File: src/rtl/divider_unit.sv
// Sequential unsigned restoring divider (DIVU), one quotient bit per clock.
// dataOut = {remainder, quotient}; shares the multiplier's 6-bit opcode bus.
module divider_unit #(
    parameter int         WIDTH = 32,
    parameter logic [5:0] DIVU  = 6'b011011,
    parameter logic [5:0] OUT   = 6'b111111
) (
    input  logic               clk,
    input  logic               reset,
    input  logic [WIDTH-1:0]   dataA,
    input  logic [WIDTH-1:0]   dataB,
    input  logic [5:0]         Signal,
    output logic [2*WIDTH-1:0] dataOut,
    output logic               busy,
    output logic               done,
    output logic               div_by_zero
);

    localparam int   CW        = $clog2(WIDTH + 1);
    localparam logic ACCEPT_OK = (DIVU != OUT);

    typedef enum logic [1:0] {
        IDLE = 2'd0,
        BUSY = 2'd1,
        DONE = 2'd2
    } state_t;

    state_t             state_q, state_d;
    logic [CW-1:0]      cnt_q, cnt_d;
    logic [WIDTH-1:0]   r_q, r_d;
    logic [WIDTH-1:0]   q_q, q_d;
    logic [WIDTH-1:0]   d_q, d_d;
    logic               zero_q, zero_d;
    logic               dbz_q, dbz_d;
    logic [2*WIDTH-1:0] out_q, out_d;

    logic               accept;
    logic [WIDTH:0]     t;
    logic [WIDTH-1:0]   r_sub;
    logic               ge;

    assign accept = (Signal == DIVU) && ACCEPT_OK;
    assign t      = {r_q, q_q[WIDTH-1]};
    assign ge     = t >= {1'b0, d_q};
    // Only used when ge holds, so the result always fits in WIDTH bits.
    assign r_sub  = t[WIDTH-1:0] - d_q;

    always_ff @(posedge clk) begin
        if (reset) begin
            state_q <= IDLE;
            cnt_q   <= '0;
            r_q     <= '0;
            q_q     <= '0;
            d_q     <= '0;
            zero_q  <= 1'b0;
            dbz_q   <= 1'b0;
            out_q   <= '0;
        end else begin
            state_q <= state_d;
            cnt_q   <= cnt_d;
            r_q     <= r_d;
            q_q     <= q_d;
            d_q     <= d_d;
            zero_q  <= zero_d;
            dbz_q   <= dbz_d;
            out_q   <= out_d;
        end
    end

    always_comb begin
        state_d = state_q;
        unique case (state_q)
            IDLE, DONE: state_d = accept ? BUSY : IDLE;
            BUSY:       if (cnt_q == CW'(1)) state_d = DONE;
            default:    state_d = IDLE;
        endcase
    end

    // A zero divisor spends a single cycle in BUSY and then reports the
    // saturated quotient, giving it a one-cycle latency without iterating.
    always_comb begin
        cnt_d  = cnt_q;
        r_d    = r_q;
        q_d    = q_q;
        d_d    = d_q;
        zero_d = zero_q;
        dbz_d  = dbz_q;
        out_d  = out_q;
        if (state_q != BUSY && accept) begin
            d_d    = dataB;
            q_d    = dataA;
            r_d    = '0;
            zero_d = (dataB == '0);
            cnt_d  = (dataB == '0) ? CW'(1) : CW'(WIDTH);
            dbz_d  = 1'b0;
        end else if (state_q == BUSY) begin
            cnt_d = cnt_q - CW'(1);
            if (zero_q) begin
                if (cnt_q == CW'(1)) begin
                    out_d = {q_q, {WIDTH{1'b1}}};
                    dbz_d = 1'b1;
                end
            end else begin
                r_d = ge ? r_sub : t[WIDTH-1:0];
                q_d = {q_q[WIDTH-2:0], ge};
                if (cnt_q == CW'(1)) out_d = {r_d, q_d};
            end
        end
    end

    assign busy        = (state_q == BUSY);
    assign done        = (state_q == DONE);
    assign dataOut     = out_q;
    assign div_by_zero = dbz_q;

endmodule

File: config.mk
export PLATFORM = ihp-sg13g2
export DESIGN_NAME = divider_unit
export DESIGN_NICKNAME = d
export VERILOG_FILES = /design/src/rtl/divider_unit.sv
export SDC_FILE = /design/constraint.sdc
export NUM_CORES = 1
export LEC_CHECK = 0
export BUFFER_PORTS_ARGS = -buffer_cell sg13g2_buf_4
export CORE_MARGIN = 30
export CORE_UTILIZATION = 54
export CTS_BUF_LIST = sg13g2_buf_4 sg13g2_buf_8
export CTS_CLUSTER_SIZE = 8
export DETAILED_ROUTE_END_ITERATION = 10
export GPL_TIMING_DRIVEN = 0
export PLACE_DENSITY_LB_ADDON = 0.12
export SLEW_MARGIN = 20
export SYNTH_ARGS = -nofsm -noshare
export SYNTH_HDL_FRONTEND = slang
export SYNTH_SLANG_ARGS = --single-unit
File: constraint.sdc
create_clock -name clk -period 2.2 [get_ports clk]
set_input_delay 0 -clock clk [delete_from_list [all_inputs] [get_ports clk]]
set_output_delay 0 -clock clk [all_outputs]
set_load 0.03 [all_outputs]
After elaboration in Yosys (flattened, before gate mapping):

Cells that the tools add are included.

* register bits: 170
* bits of input ports: 72
* word-level logic and storage cells: 43
* output and inout port bits: 67

* multiplexer cells: 13
* magnitude comparators: 1
* bitwise logic cells: 2
* reductions and logical operators: 10
* equality and inequality tests: 7
* add/sub/neg operators: 2

Operators by type and width (count)
* 64-bit two-way mux: 3
* 32-bit two-way mux: 4
* 33-bit by 32-bit >= comparator with 1-bit output: 1
* 32-bit logical NOT: 1
* 32-bit subtractor: 1
* 6-bit two-way mux: 3
* 6-bit by 1-bit == test with 1-bit output, second input constant: 1
* 6-bit by 5-bit == test with 1-bit output, second input constant: 1
* 2-bit by 1-bit != test with 1-bit output, second input constant: 3
* 3-bit AND reduction: 2
* 6-bit by 1-bit subtractor with 6-bit output, second input constant: 1
* 2-bit case mux with 2 select lines: 1
* 2-bit AND reduction: 2
* 2-bit OR reduction: 2
* 2-bit by 1-bit == test with 1-bit output, second input constant: 1
* 2-bit == test, second input constant: 1
* 2-bit logical NOT: 1
* 2-bit two-way mux: 1
* 1-bit inverter: 2
* 2-bit nonzero test: 1
* 1-bit logical AND: 1
* 1-bit two-way mux: 1

Longest topological paths before layout:

Gate-level depths: netlist (run 1).

* word-level depth: 4
* depth in mapped cells: 15

Least setup slack after synthesis (run 1):

OpenSTA, ideal clock, no wires.

* path type: reg2reg
* from: reg d_q[15]
* to: reg r_q[17]
* arrival: 1900 ps
* stages on the path, launching flop included: 15
* library setup time: 128 ps
* setup slack: 171 ps
* period minus slack after synthesis: 2029 ps
* cells stage by stage: dfrbpq_1 buf_16 xor2_1 nor4_2 nand4_1 or4_1 o21ai_1 a21oi_2 a21oi_2 nor3_1 nor3_2 buf_8 and2_1 xnor2_1 a21oi_1

* word-level cells in the longest chain between the ends: 2

Ends and longest elaborated chain
* from (decl): line 32 `logic [WIDTH-1:0] d_q, d_d;`
* from (signal assigned): line 54 `d_q <= '0;`
* from (signal assigned): line 63 `d_q <= d_d;`
* 32-bit subtractor or 33-bit by 32-bit >= comparator with 1-bit output (tied branches): line 46, 44
* 32-bit two-way mux (*): line 104 `r_d = ge ? r_sub : t[WIDTH-1:0];`
* to (signal assigned): line 61 `r_q <= r_d;`
* to (decl): line 30 `logic [WIDTH-1:0] r_q, r_d;`

Every way passes the cells marked *; elsewhere a longest branch is shown, timed or not.
A chain may end at the register's enable or synchronous reset.

Worst setup path after layout (run 1):

* from: reg d_q[0]
* to: reg out_q[52] (netlist: dataOut[52])

* word-level cells in the longest chain between the ends: 4

Ends and longest elaborated chain
* 32-bit subtractor or 33-bit by 32-bit >= comparator with 1-bit output (tied branches): line 46, 44
* 32-bit two-way mux (*): line 104
* 64-bit two-way mux (*): line 106 `if (cnt_q == CW'(1)) out_d = {r_d, q_d};`
* 64-bit two-way mux (*): line 98 `if (zero_q) begin`
* to (signal assigned): line 66 `out_q <= out_d;`
* to (decl): line 35 `logic [2*WIDTH-1:0] out_q, out_d;`

Every way passes the cells marked *; elsewhere a longest branch is shown, timed or not. The select of a mux whose other input is x is not followed.

==> results of run 1 <==
[worst paths after layout]
check,startpoint,endpoint,slack [ps]
worst max-delay path,d_q[0]$_SDFFE_PP0P_,dataOut[52]$_SDFFE_PP0P_,-150
worst min-delay path,reset,div_by_zero$_SDFFE_PP0P_,20
worst max register to register,d_q[0]$_SDFFE_PP0P_,dataOut[52]$_SDFFE_PP0P_,-150
worst min register to register,d_q[27]$_SDFFE_PP0P_,d_q[27]$_SDFFE_PP0P_,300
[metal layers]
layer   global-route usage (%)  part of all wire (%)
Metal5                       0                 0.022
Metal4                  0.4802                   5.3
Metal3                   16.28                    44
Metal2                   25.29                    51
[synthesized netlist by cell type]
cell      number  area share (%)
xnor2_1       44             3.6
nor2b_2        2            0.14
o21ai_1       87             4.5
buf_8          5            0.67
nand2_1      168             6.9
dfrbpq_1     170              47
nand2b_1      36             1.9
buf_2          4            0.21
nor3_1        75             3.9
a21oi_1      125             6.4
nand2_2       23             1.4
nand3b_1       1           0.072
nor3_2         2            0.19
and2_1        11            0.57
and3_1         1           0.072
nor4_1        13            0.80
nor2_1        75             3.1
xor2_1        27             2.2
or2_1          3            0.15
nor2b_1       24             1.2
a21oi_2        2            0.16
or3_1          5            0.36
or4_1          2            0.16
inv_1         25            0.77
mux2_1         1            0.10
buf_4          4            0.33
a21o_1        38             2.7
nor4_2         3            0.37
a22oi_1       36             2.2
tiehi          1           0.041
nand4_1        7            0.43
nand3_1       45             2.3
a221oi_1      10            0.82
buf_1         86             3.5
buf_16         1            0.26
[placed cells by master (no fill, tap or decap), types with 34 or more instances in the layout]
| cell type | count |
|---|---|
| o21ai_1 | 87 |
| a22oi_1 | 36 |
| nor3_1 | 70 |
| nor2_1 | 69 |
| inv_1 | 34 |
| nand2_1 | 167 |
| a21oi_1 | 119 |
| tiehi | 170 |
| dlygate4sd3_1 | 64 |
| xnor2_1 | 44 |
| buf_4 | 140 |
| buf_1 | 193 |
| nand3_1 | 45 |
| buf_8 | 57 |
| a21o_1 | 37 |
| nand2b_1 | 35 |
| dfrbpq_1 | 156 |
[cell type report]
cell class,instances,area share [%]
clock inverters,10,0.2232
multi-input cells,866,34.34
tie cells,170,5.060
repair buffers,331,17.51
plain buffers,95,3.304
clock buffers,49,4.740
inverters,25,0.5656
flip-flops and latches,170,34.26
[worst max-delay path, cell delays in order (launching register included)]
cell      delay [ps]
dfrbpq_2         190
nor2b_2          110
a221oi_1         200
buf_1            120
a221oi_1         110
buf_1            110
nand2b_2         130
a221oi_1         220
o21ai_1          100
a22oi_1          150
buf_2            120
nor2_2            50
o21ai_1          110
o21ai_1           90
xnor2_1          100
buf_2            100
and3_1            90
or3_1            120
[repair_timing]
action / 4_1_cts / 5_1_grt
setup buffers: 41 / 30
resized for setup: 29 / 43
endpoints found under the setup margin: 65 / 76
endpoints found under the hold margin: 64 / 0
hold buffers: 64 / 0
pin swaps: 31 / 48
[power groups by stage]
| stage | Sequential, uW | Clock (uW) | Combinational, uW |
|---|---|---|---|
| 6_report | 4220 | 2610 | 921 |
| 5_1_grt | 4220 | 2760 | 984 |
| 3_5_place_dp | 4260 | 0 | 608 |
| 2_1_floorplan | 4250 | 0 | 395 |
| 4_1_cts | 4220 | 2620 | 755 |
| 3_3_place_gp | 4260 | 0 | 574 |
[sequential cells by signal, summed over array words and instances, names as in the netlist]
register     cells
cnt_q            6
div_by_zero      1
state_q          2
zero_q           1
q_q             32
dataOut         64
r_q             32
d_q             32
[per-stage QoR]
step | std cells | power [uW] | utilization, %
final | 1716 | 7755 | 76.24
after global routing | 1716 | 7966 | 76.24
after CTS | 1699 | 7593 | 75.04
after detailed placement | 1538 | 4866 | 66.72
after global placement | 1469 | 4831 | 65.16
after floorplan | 1331 | 4649 | -
[kinds of logic (layout without fill, tap and decap cells)]
| family | count (synthesis) | count (layout) |
|---|---|---|
| other | 1 | 170 |
| DFF | 170 | 170 |
| and+or+nand+nor | 496 | 496 |
| buffers and inverters | 125 | 510 |
| xor gates and xnor gates | 71 | 71 |
| AOI/OAI and AO/OA | 298 | 298 |
| muxes | 1 | 1 |
==> impl_metrics.env, run 1 <==
export IMPL_drv_fanout=1
export IMPL_muxShareOfSynthArea_pct=0.1031
export IMPL_drc_errors=0
export IMPL_switchingPower_uw=1408
export IMPL_comb_power_share_pct=11.9
export IMPL_drt_initial_drc_count=648
export IMPL_grt_max_degree=17
export IMPL_antenna_found_initial=0
export IMPL_relSlewSlack_pct=88.93
export IMPL_skew_ps=11.78
export IMPL_numCtsBuffers=49
export IMPL_multi_input_area_sq_um=8372
export IMPL_worst_pin_slew_ps=277.5
export IMPL_max_cap_violations=0
export IMPL_syn_area_sq_um=17610
export IMPL_grt_ovfl_total=0
export IMPL_worstSkewPairLatency_ps=310
export IMPL_track_usage_pct=10.26
export IMPL_seqPwrFrac_pct=54.5
export IMPL_tns_ps=-930.6
export IMPL_synth_seq_area_share_pct=47.30
export IMPL_core_area_sq_um=31980
export IMPL_rsz0062_at_grt="yes"
export IMPL_wl_metal4_um=2396
export IMPL_placementRows=47
export IMPL_num_vias=9797
export IMPL_max_freq_ghz=0.4262
export IMPL_synth_comb_area_leader="simple AND/OR/NAND/NOR gates"
export IMPL_slew_viol_final=0
export IMPL_hold_viol_final=0
export IMPL_start_util_pct=55.06
export IMPL_cp_required_ps=2390
export IMPL_layout_nets=1780
export IMPL_r2r_cells=17
export IMPL_switching_share_pct=18.16
export IMPL_htreeDepth=5
export IMPL_synth_avg_cell_area_sq_um=15.15
export IMPL_n_tap_cell=0
export IMPL_n_antenna_cell=0
export IMPL_netlist_instances=1162
export IMPL_path_max_fanout=4
export IMPL_fill_cells=1392
export IMPL_wl_per_cell_um=26.40
export IMPL_die_h_um=240.6
export IMPL_drtAntennaViolNets=0
export IMPL_post_drt_via_cell_ratio=5.709
export IMPL_wl_um=45300
export IMPL_min_path_type="input pin to register"
export IMPL_ir_worst_vdd_mv=5.674
export IMPL_numPortBuffers=138
export IMPL_min_period_ps=2346
export IMPL_routabilityCongestion=0.5330
export IMPL_grt_pass1_vias=9767
export IMPL_synth_xor_area_share_pct=5.854
export IMPL_cts_sinks=170
export IMPL_min_path_cells=3
export IMPL_syn_to_final_growth_pct=38.48
export IMPL_dr_pass1_iters=5
export IMPL_register_area_sq_um=8354
export IMPL_p_per_area_nw_per_um2=318.1
export IMPL_violations="fanout limit, setup timing"
export IMPL_grt_pass1_wl_um=68000
export IMPL_place_ws_ps=-478.9
export IMPL_start_kind="register"
export IMPL_ys_types=35
export IMPL_dp_hpwl_um=35520
export IMPL_fp_dieW_um=240.6
export IMPL_die_area_sq_um=57870
export IMPL_path_class="register to register"
export IMPL_finalInstanceArea_sq_um=24380
export IMPL_placed_area_sq_um=21340
export IMPL_post_synth_and_or_nand_nor_area_fraction_pct=24.04
export IMPL_outcome="finished, violations left"
export IMPL_cts_tree="done"
export IMPL_p_int_uw=6346
export IMPL_cts_reportedPaths_clkPinSlew_ps=30
export IMPL_p_leak_uw=0.6553
export IMPL_cts_root_buf="buf_8"
export IMPL_wirelength_metal2_um=23160
export IMPL_setup_violations=23
export IMPL_min_period_over_period_pct=106.6
export IMPL_drive_gt1_share_pct=16.90
export IMPL_end_kind="register"
export IMPL_final_setup_worst_slack_ps=-146.1
export IMPL_synth_warnings=1
export IMPL_synth_seq_cells=170
export IMPL_cts_buffer_depth=3
export IMPL_synth_compound_area_share_pct=16.87
export IMPL_metal3_length_um=19730
export IMPL_cp_arrival_ps=2530
export IMPL_io_pins=139
export IMPL_clkPwrFrac_pct=33.7
export IMPL_holdWs_ps=16.22
No activity file was read; power rests on OpenSTA's default activity.
==> inputs of run 2 (changes only) <==
--- a/config.mk
+++ b/config.mk
@@ -6,8 +6,10 @@
 export NUM_CORES = 1
 export LEC_CHECK = 0
 export BUFFER_PORTS_ARGS = -buffer_cell sg13g2_buf_4
+export CELL_PAD_IN_SITES_DETAIL_PLACEMENT = 0
+export CELL_PAD_IN_SITES_GLOBAL_PLACEMENT = 1
 export CORE_MARGIN = 30
-export CORE_UTILIZATION = 54
+export CORE_UTILIZATION = 42
 export CTS_BUF_LIST = sg13g2_buf_4 sg13g2_buf_8
 export CTS_CLUSTER_SIZE = 8
 export DETAILED_ROUTE_END_ITERATION = 10
==> run 2 against run 1 <==
Compared with the run above:
- the flow still finishes with violations (fanout limit, setup timing)
- flip-flop and latch count unchanged
- via count decreased by 2.1%
- total power about the same
- maximum frequency increased by 0.66%
- global-route usage decreased by 1.4 points
- routed wire length increased by 4.4%
- final cell count increased by 0.29%
- non-clock buffer count increased by 5
- critical path type unchanged
- critical endpoint is now r_q[15]$_SDFFE_PP0P_
- largest power group unchanged
- highest routed layer is now Metal4
==> impl_metrics.env, run 2 (synthesized netlist as in run 1, its figures left out) <==
export IMPL_fp_dieW_um=264.7
export IMPL_instances_no_fill=1721
export IMPL_max_freq_ghz=0.4291
export IMPL_grt_pass1_vias=9854
export IMPL_cts_tree="done"
export IMPL_num_vias=9591
export IMPL_dp_hpwl_um=37850
export IMPL_cts_root_buf="buf_8"
export IMPL_grt_max_degree=17
export IMPL_min_path_type="input pin to register"
export IMPL_min_period_over_period_pct=105.9
export IMPL_violations="fanout limit, setup timing"
export IMPL_relSlewSlack_pct=87.74
export IMPL_die_area_sq_um=70090
export IMPL_p_leak_uw=1.229
export IMPL_comb_power_share_pct=11.8
export IMPL_largest_register_ffs=64
export IMPL_wl_um=47290
export IMPL_drt_initial_drc_count=479
export IMPL_worst_pin_slew_ps=307.4
export IMPL_layout_commonest_cell="buf_1"
export IMPL_drc_errors=0
export IMPL_dr_pass1_iters=5
export IMPL_layout_common_cells="buf_1 (199), tiehi (170), nand2_1 (167), dfrbpq_1 (158), buf_4 (141)"
export IMPL_skew_ps=6.023
export IMPL_switchingPower_uw=1425
export IMPL_core_area_sq_um=41740
export IMPL_n_tap_cell=0
export IMPL_io_pins=139
export IMPL_place_ws_ps=-543.1
export IMPL_layout_nets=1785
export IMPL_ir_worst_vdd_mv=25.91
export IMPL_cts_buffer_depth=3
export IMPL_end_kind="register"
export IMPL_min_period_ps=2331
export IMPL_cp_required_ps=2370
export IMPL_drive_gt1_share_pct=16.39
export IMPL_final_setup_worst_slack_ps=-130.7
export IMPL_drtAntennaViolNets=0
export IMPL_cp_arrival_ps=2500
export IMPL_numPortBuffers=138
export IMPL_slew_viol_final=0
export IMPL_metal3_length_um=21180
export IMPL_wl_metal4_um=1828
export IMPL_n_antenna_cell=0
export IMPL_fill_cells=2326
export IMPL_wirelength_metal2_um=24280
export IMPL_placementRows=54
export IMPL_numCtsBuffers=49
export IMPL_numPlacedInstances=1539
export IMPL_antenna_found_initial=0
export IMPL_hold_viol_final=0
export IMPL_syn_to_final_growth_pct=38.49
export IMPL_routabilityCongestion=0.5279
export IMPL_clkPwrFrac_pct=33.8
export IMPL_max_cap_violations=0
export IMPL_wl_per_cell_um=27.48
export IMPL_htreeDepth=5
export IMPL_post_drt_via_cell_ratio=5.573
export IMPL_seqPwrFrac_pct=54.4
export IMPL_drv_fanout=1
export IMPL_p_per_area_nw_per_um2=318.3
export IMPL_path_max_fanout=5
export IMPL_setup_violations=63
export IMPL_multi_input_area_sq_um=8353
export IMPL_path_class="register to register"
export IMPL_worstSkewPairLatency_ps=310
export IMPL_die_h_um=264.7
export IMPL_start_util_pct=42.18
export IMPL_cts_sinks=170
export IMPL_rsz0062_at_grt="yes"
export IMPL_grt_ovfl_total=0
export IMPL_grt_pass1_wl_um=70410
export IMPL_cts_reportedPaths_clkPinSlew_ps=30
export IMPL_switching_share_pct=18.35
export IMPL_start_kind="register"
export IMPL_p_int_uw=6337
export IMPL_track_usage_pct=8.843
export IMPL_outcome="finished, violations left"
export IMPL_register_area_sq_um=8350
## run 2: cell count changes in the layout (fill, tap and decap cells not counted), sizes merged
cell         change
dlygate4sd3      +1
buf              +4
## run 2: worst paths after layout
kind,slack (ps),cells past startpoint,startpoint,end
hold / removal,180,6,Signal[2],state_q[0]$_SDFFE_PP0P_
setup reg to reg,-130,16,r_q[14]$_SDFFE_PP0P_,r_q[15]$_SDFFE_PP0P_
setup / recovery,-130,16,r_q[14]$_SDFFE_PP0P_,r_q[15]$_SDFFE_PP0P_
hold reg to reg,290,2,div_by_zero$_SDFFE_PP0P_,div_by_zero$_SDFFE_PP0P_
## run 2: cell type report
cell class	count	area share [%]
Multi-Input combinational cell	866	34.26
Sequential cell	170	34.24
Clock inverter	10	0.2232
Tie cell	170	5.060
Inverter	25	0.5581
Clock buffer	49	4.740
Buffer	95	3.393
Timing Repair Buffer	336	17.52
## run 2: power groups by stage
stage	sequential [uW]	clock [uW]	combinational [uW]
after detailed placement	4260	0	626
after floorplan	4250	0	395
final	4220	2620	919
after global placement	4260	0	600
after CTS	4220	2640	834
after global routing	4220	2780	990
## run 2: metrics by stage
stage               utilization [%]  hold WS (ps)  total power [uW]  setup TNS, ps  instance area (sq um)
global route                  58.42         162.7              7992         -13840                  24380
finish                        58.42         175.3              7763          -3257                  24380
CTS                           57.69         149.2              7693          -3001                  24080
floorplan                         -         105.8              4649              0                  18830
detailed placement            51.14         177.4              4884         -23110                  21340
global placement              49.92         176.7              4857          -9327                  20840
## run 2: per-layer routing
layer / up-vias / track usage (%) / part of all wire [%]
Metal1: 5060 / - / -
Metal3: 214 / 14.26 / 45
Metal5: - / 0 / 0
Metal4: 0 / 0.3226 / 3.9
Metal2: 4317 / 21.56 / 51
## run 2: worst max-delay path: stages, from the launching register on
cell and delay, ps:
dfrbpq_2 200, xor2_1 120, nor4_2 140, nand4_1 170
buf_1 100, or4_1 200, o21ai_1 200, a21oi_2 120
a21oi_2 120, nor3_2 70, nor3_2 130, buf_8 110
buf_8 80, buf_8 70, nand2_2 40, xor2_1 200
a21oi_1 120
## run 2: what timing repair did
action	in CTS	in global routing
endpoints found under the hold margin	66	0
endpoints found under the setup margin	66	74
pin swaps	46	37
resized for setup	43	17
hold buffers	65	0
setup buffers	37	27
==> inputs of run 3 (changes only) <==
--- a/config.mk
+++ b/config.mk
@@ -8,6 +8,7 @@
 export BUFFER_PORTS_ARGS = -buffer_cell sg13g2_buf_4
 export CELL_PAD_IN_SITES_DETAIL_PLACEMENT = 0
 export CELL_PAD_IN_SITES_GLOBAL_PLACEMENT = 1
+export CORE_ASPECT_RATIO = 0.6
 export CORE_MARGIN = 30
 export CORE_UTILIZATION = 42
 export CTS_BUF_LIST = sg13g2_buf_4 sg13g2_buf_8
==> run 3 against run 2 <==
Compared with the run above:
- the run still ends with fanout limit, setup timing unresolved
- critical endpoint is now dataOut[52]$_SDFFE_PP0P_
- global-route usage shrank 0.21 points
- critical path type unchanged
- critical path depth is the same
- die area grew 1.1%
- final area grew 0.48%
- flip-flop and latch count is the same
- count of clock-buffer cells in the layout is the same
- combinational power grew 3.0%
- non-clock buffer count grew 7
- setup slack gained 1.9 ps
- via count shrank 2.3%
- largest cell class unchanged
- routed wire length shrank 0.22%
==> impl_metrics.env, run 3 (synthesized netlist as in run 1, its figures left out) <==
export IMPL_crit_path_cell_trace="nor2b_2, a221oi_1, a221oi_1, buf_2, nand2b_2, a221oi_1, o21ai_1, a22oi_1, buf_1, nor2_2, o21ai_1, o21ai_1, xnor2_1, buf_2, and3_1, or3_1"
export IMPL_syn_to_final_growth_pct=39.16
export IMPL_largest_register_ffs=64
export IMPL_cp_arrival_ps=2520
export IMPL_slowest_stage="a221oi_1"
export IMPL_slew_viol_final=0
export IMPL_grt_pass1_wl_um=70680
export IMPL_switchingPower_uw=1424
export IMPL_wl_per_cell_um=27.31
export IMPL_die_area_sq_um=70900
export IMPL_cts_tree="done"
export IMPL_rsz0062_at_grt="yes"
export IMPL_layout_common_cells="buf_1 (206), tiehi (170), nand2_1 (166), dfrbpq_1 (158), buf_4 (141)"
export IMPL_start_util_pct=43.03
export IMPL_tns_ps=-1166
export IMPL_setup_violations=45
export IMPL_max_cap_violations=0
export IMPL_grt_max_degree=17
export IMPL_post_drt_via_cell_ratio=5.421
export IMPL_hold_viol_final=0
export IMPL_relSlewSlack_pct=86.82
export IMPL_cts_reportedPaths_clkPinSlew_ps=30
export IMPL_end_kind="register"
export IMPL_cts_sinks=170
export IMPL_layout_nets=1792
export IMPL_final_setup_worst_slack_ps=-128.8
export IMPL_outcome="finished, violations left"
export IMPL_die_h_um=218.6
export IMPL_fill_cells=2247
export IMPL_comb_power_share_pct=12.2
export IMPL_routabilityCongestion=0.5134
export IMPL_htreeDepth=5
export IMPL_cts_buffer_depth=3
export IMPL_p_per_area_nw_per_um2=317.9
export IMPL_n_antenna_cell=0
export IMPL_cp_required_ps=2390
export IMPL_numCtsBuffers=49
export IMPL_fp_dieW_um=324.3
export IMPL_cts_root_buf="buf_8"
export IMPL_placed_area_sq_um=21340
export IMPL_min_period_ps=2329
export IMPL_r2r_cells=16
export IMPL_cp_depth=16
export IMPL_min_path_cells=6
export IMPL_drtAntennaViolNets=0
export IMPL_dp_hpwl_um=37390
export IMPL_path_max_fanout=4
export IMPL_grt_pass1_vias=9976
export IMPL_drive_gt1_share_pct=16.49
export IMPL_dr_pass1_iters=5
export IMPL_min_path_type="input pin to register"
export IMPL_clkPwrFrac_pct=33.6
export IMPL_track_usage_pct=8.630
export IMPL_grt_ovfl_total=0
export IMPL_path_class="register to register"
export IMPL_drc_errors=0
export IMPL_min_period_over_period_pct=105.9
export IMPL_violations="fanout limit, setup timing"
export IMPL_max_stage_delay_ps=230
export IMPL_drv_fanout=1
export IMPL_n_tap_cell=0
export IMPL_worst_pin_slew_ps=330.6
export IMPL_start_kind="register"
export IMPL_crit_family="compound AO/OA/AOI/OAI gates"
export IMPL_finalInstanceArea_sq_um=24500
export IMPL_power_total_uw=7789
export IMPL_layout_commonest_cell="buf_1"
export IMPL_skew_ps=9.461
export IMPL_wl_um=47190
export IMPL_ir_worst_vdd_mv=10.35
export IMPL_num_vias=9368
export IMPL_placementRows=41
export IMPL_final_core_util_pct=59.88
export IMPL_r2r_setup_slack_ps=-130
export IMPL_p_int_uw=6364
export IMPL_p_leak_uw=1.173
export IMPL_max_freq_ghz=0.4294
export IMPL_core_area_sq_um=40910
export IMPL_drt_initial_drc_count=421
export IMPL_cp_num_buf_inv=3
export IMPL_seqPwrFrac_pct=54.2
export IMPL_antenna_found_initial=0
export IMPL_io_pins=139
export IMPL_numPortBuffers=138
export IMPL_switching_share_pct=18.28
export IMPL_worstSkewPairLatency_ps=310
[run 3: area by class of cell]
class                   instances  area [sq um]  area share [%]
clock buffers                  49          1156           4.717
plain buffers                  93         840.1           3.429
repair buffers                345          4362           17.80
multi-input cells             866          8370           34.16
tie cells                     170          1234           5.036
flip-flops and latches        170          8350           34.08
inverters                      25         136.1          0.5554
clock inverters                10         54.43          0.2222
[run 3: per-layer routing]
metal   wire [um]  up-vias  track usage, %
Metal5         49        -               0
Metal4        593        3         0.07179
Metal3      22100      111           14.92
Metal2      24440     4198           20.05
Metal1          -     5056               -
[run 3: through the flow]
| step | hold slack, ps | cells | worst slack, ps |
|---|---|---|---|
| floorplan | 105.8 | 1331 | 171.4 |
| global placement | 176.4 | 1469 | -318.6 |
| detailed placement | 177.9 | 1539 | -620.6 |
| CTS | 97.27 | 1711 | -116.2 |
| global route | 132.0 | 1728 | -317.1 |
| finish | 141.8 | 1728 | -128.8 |
[run 3: path summary, 6_finish.rpt]
path                             from                  endpoint
max               d_q[0]$_SDFFE_PP0P_  dataOut[52]$_SDFFE_PP0P_
min                         Signal[2]   state_q[0]$_SDFFE_PP0P_
max reg2reg       d_q[0]$_SDFFE_PP0P_  dataOut[52]$_SDFFE_PP0P_
min reg2reg  div_by_zero$_SDFFE_PP0P_  div_by_zero$_SDFFE_PP0P_
[run 3: worst min-delay path, cell delays in order]
cell	delay, ps
buf_4	60
or3_1	70
buf_1	140
nor2_1	60
a21oi_1	50
nor2_1	30
[run 3: timing repair]
item	CTS	global route
setup buffers	60	22
pin swaps	47	22
endpoints found under the setup margin	74	74
hold endpoints to repair	67	0
hold buffers	65	0
gates resized for setup	45	21
[run 3: power groups by stage]
stage	clock network, uW	logic, uW	registers [uW]
CTS	2640	911	4220
global route	2760	1020	4220
finish	2620	947	4220
global placement	0	588	4260
floorplan	0	395	4250
detailed placement	0	616	4260
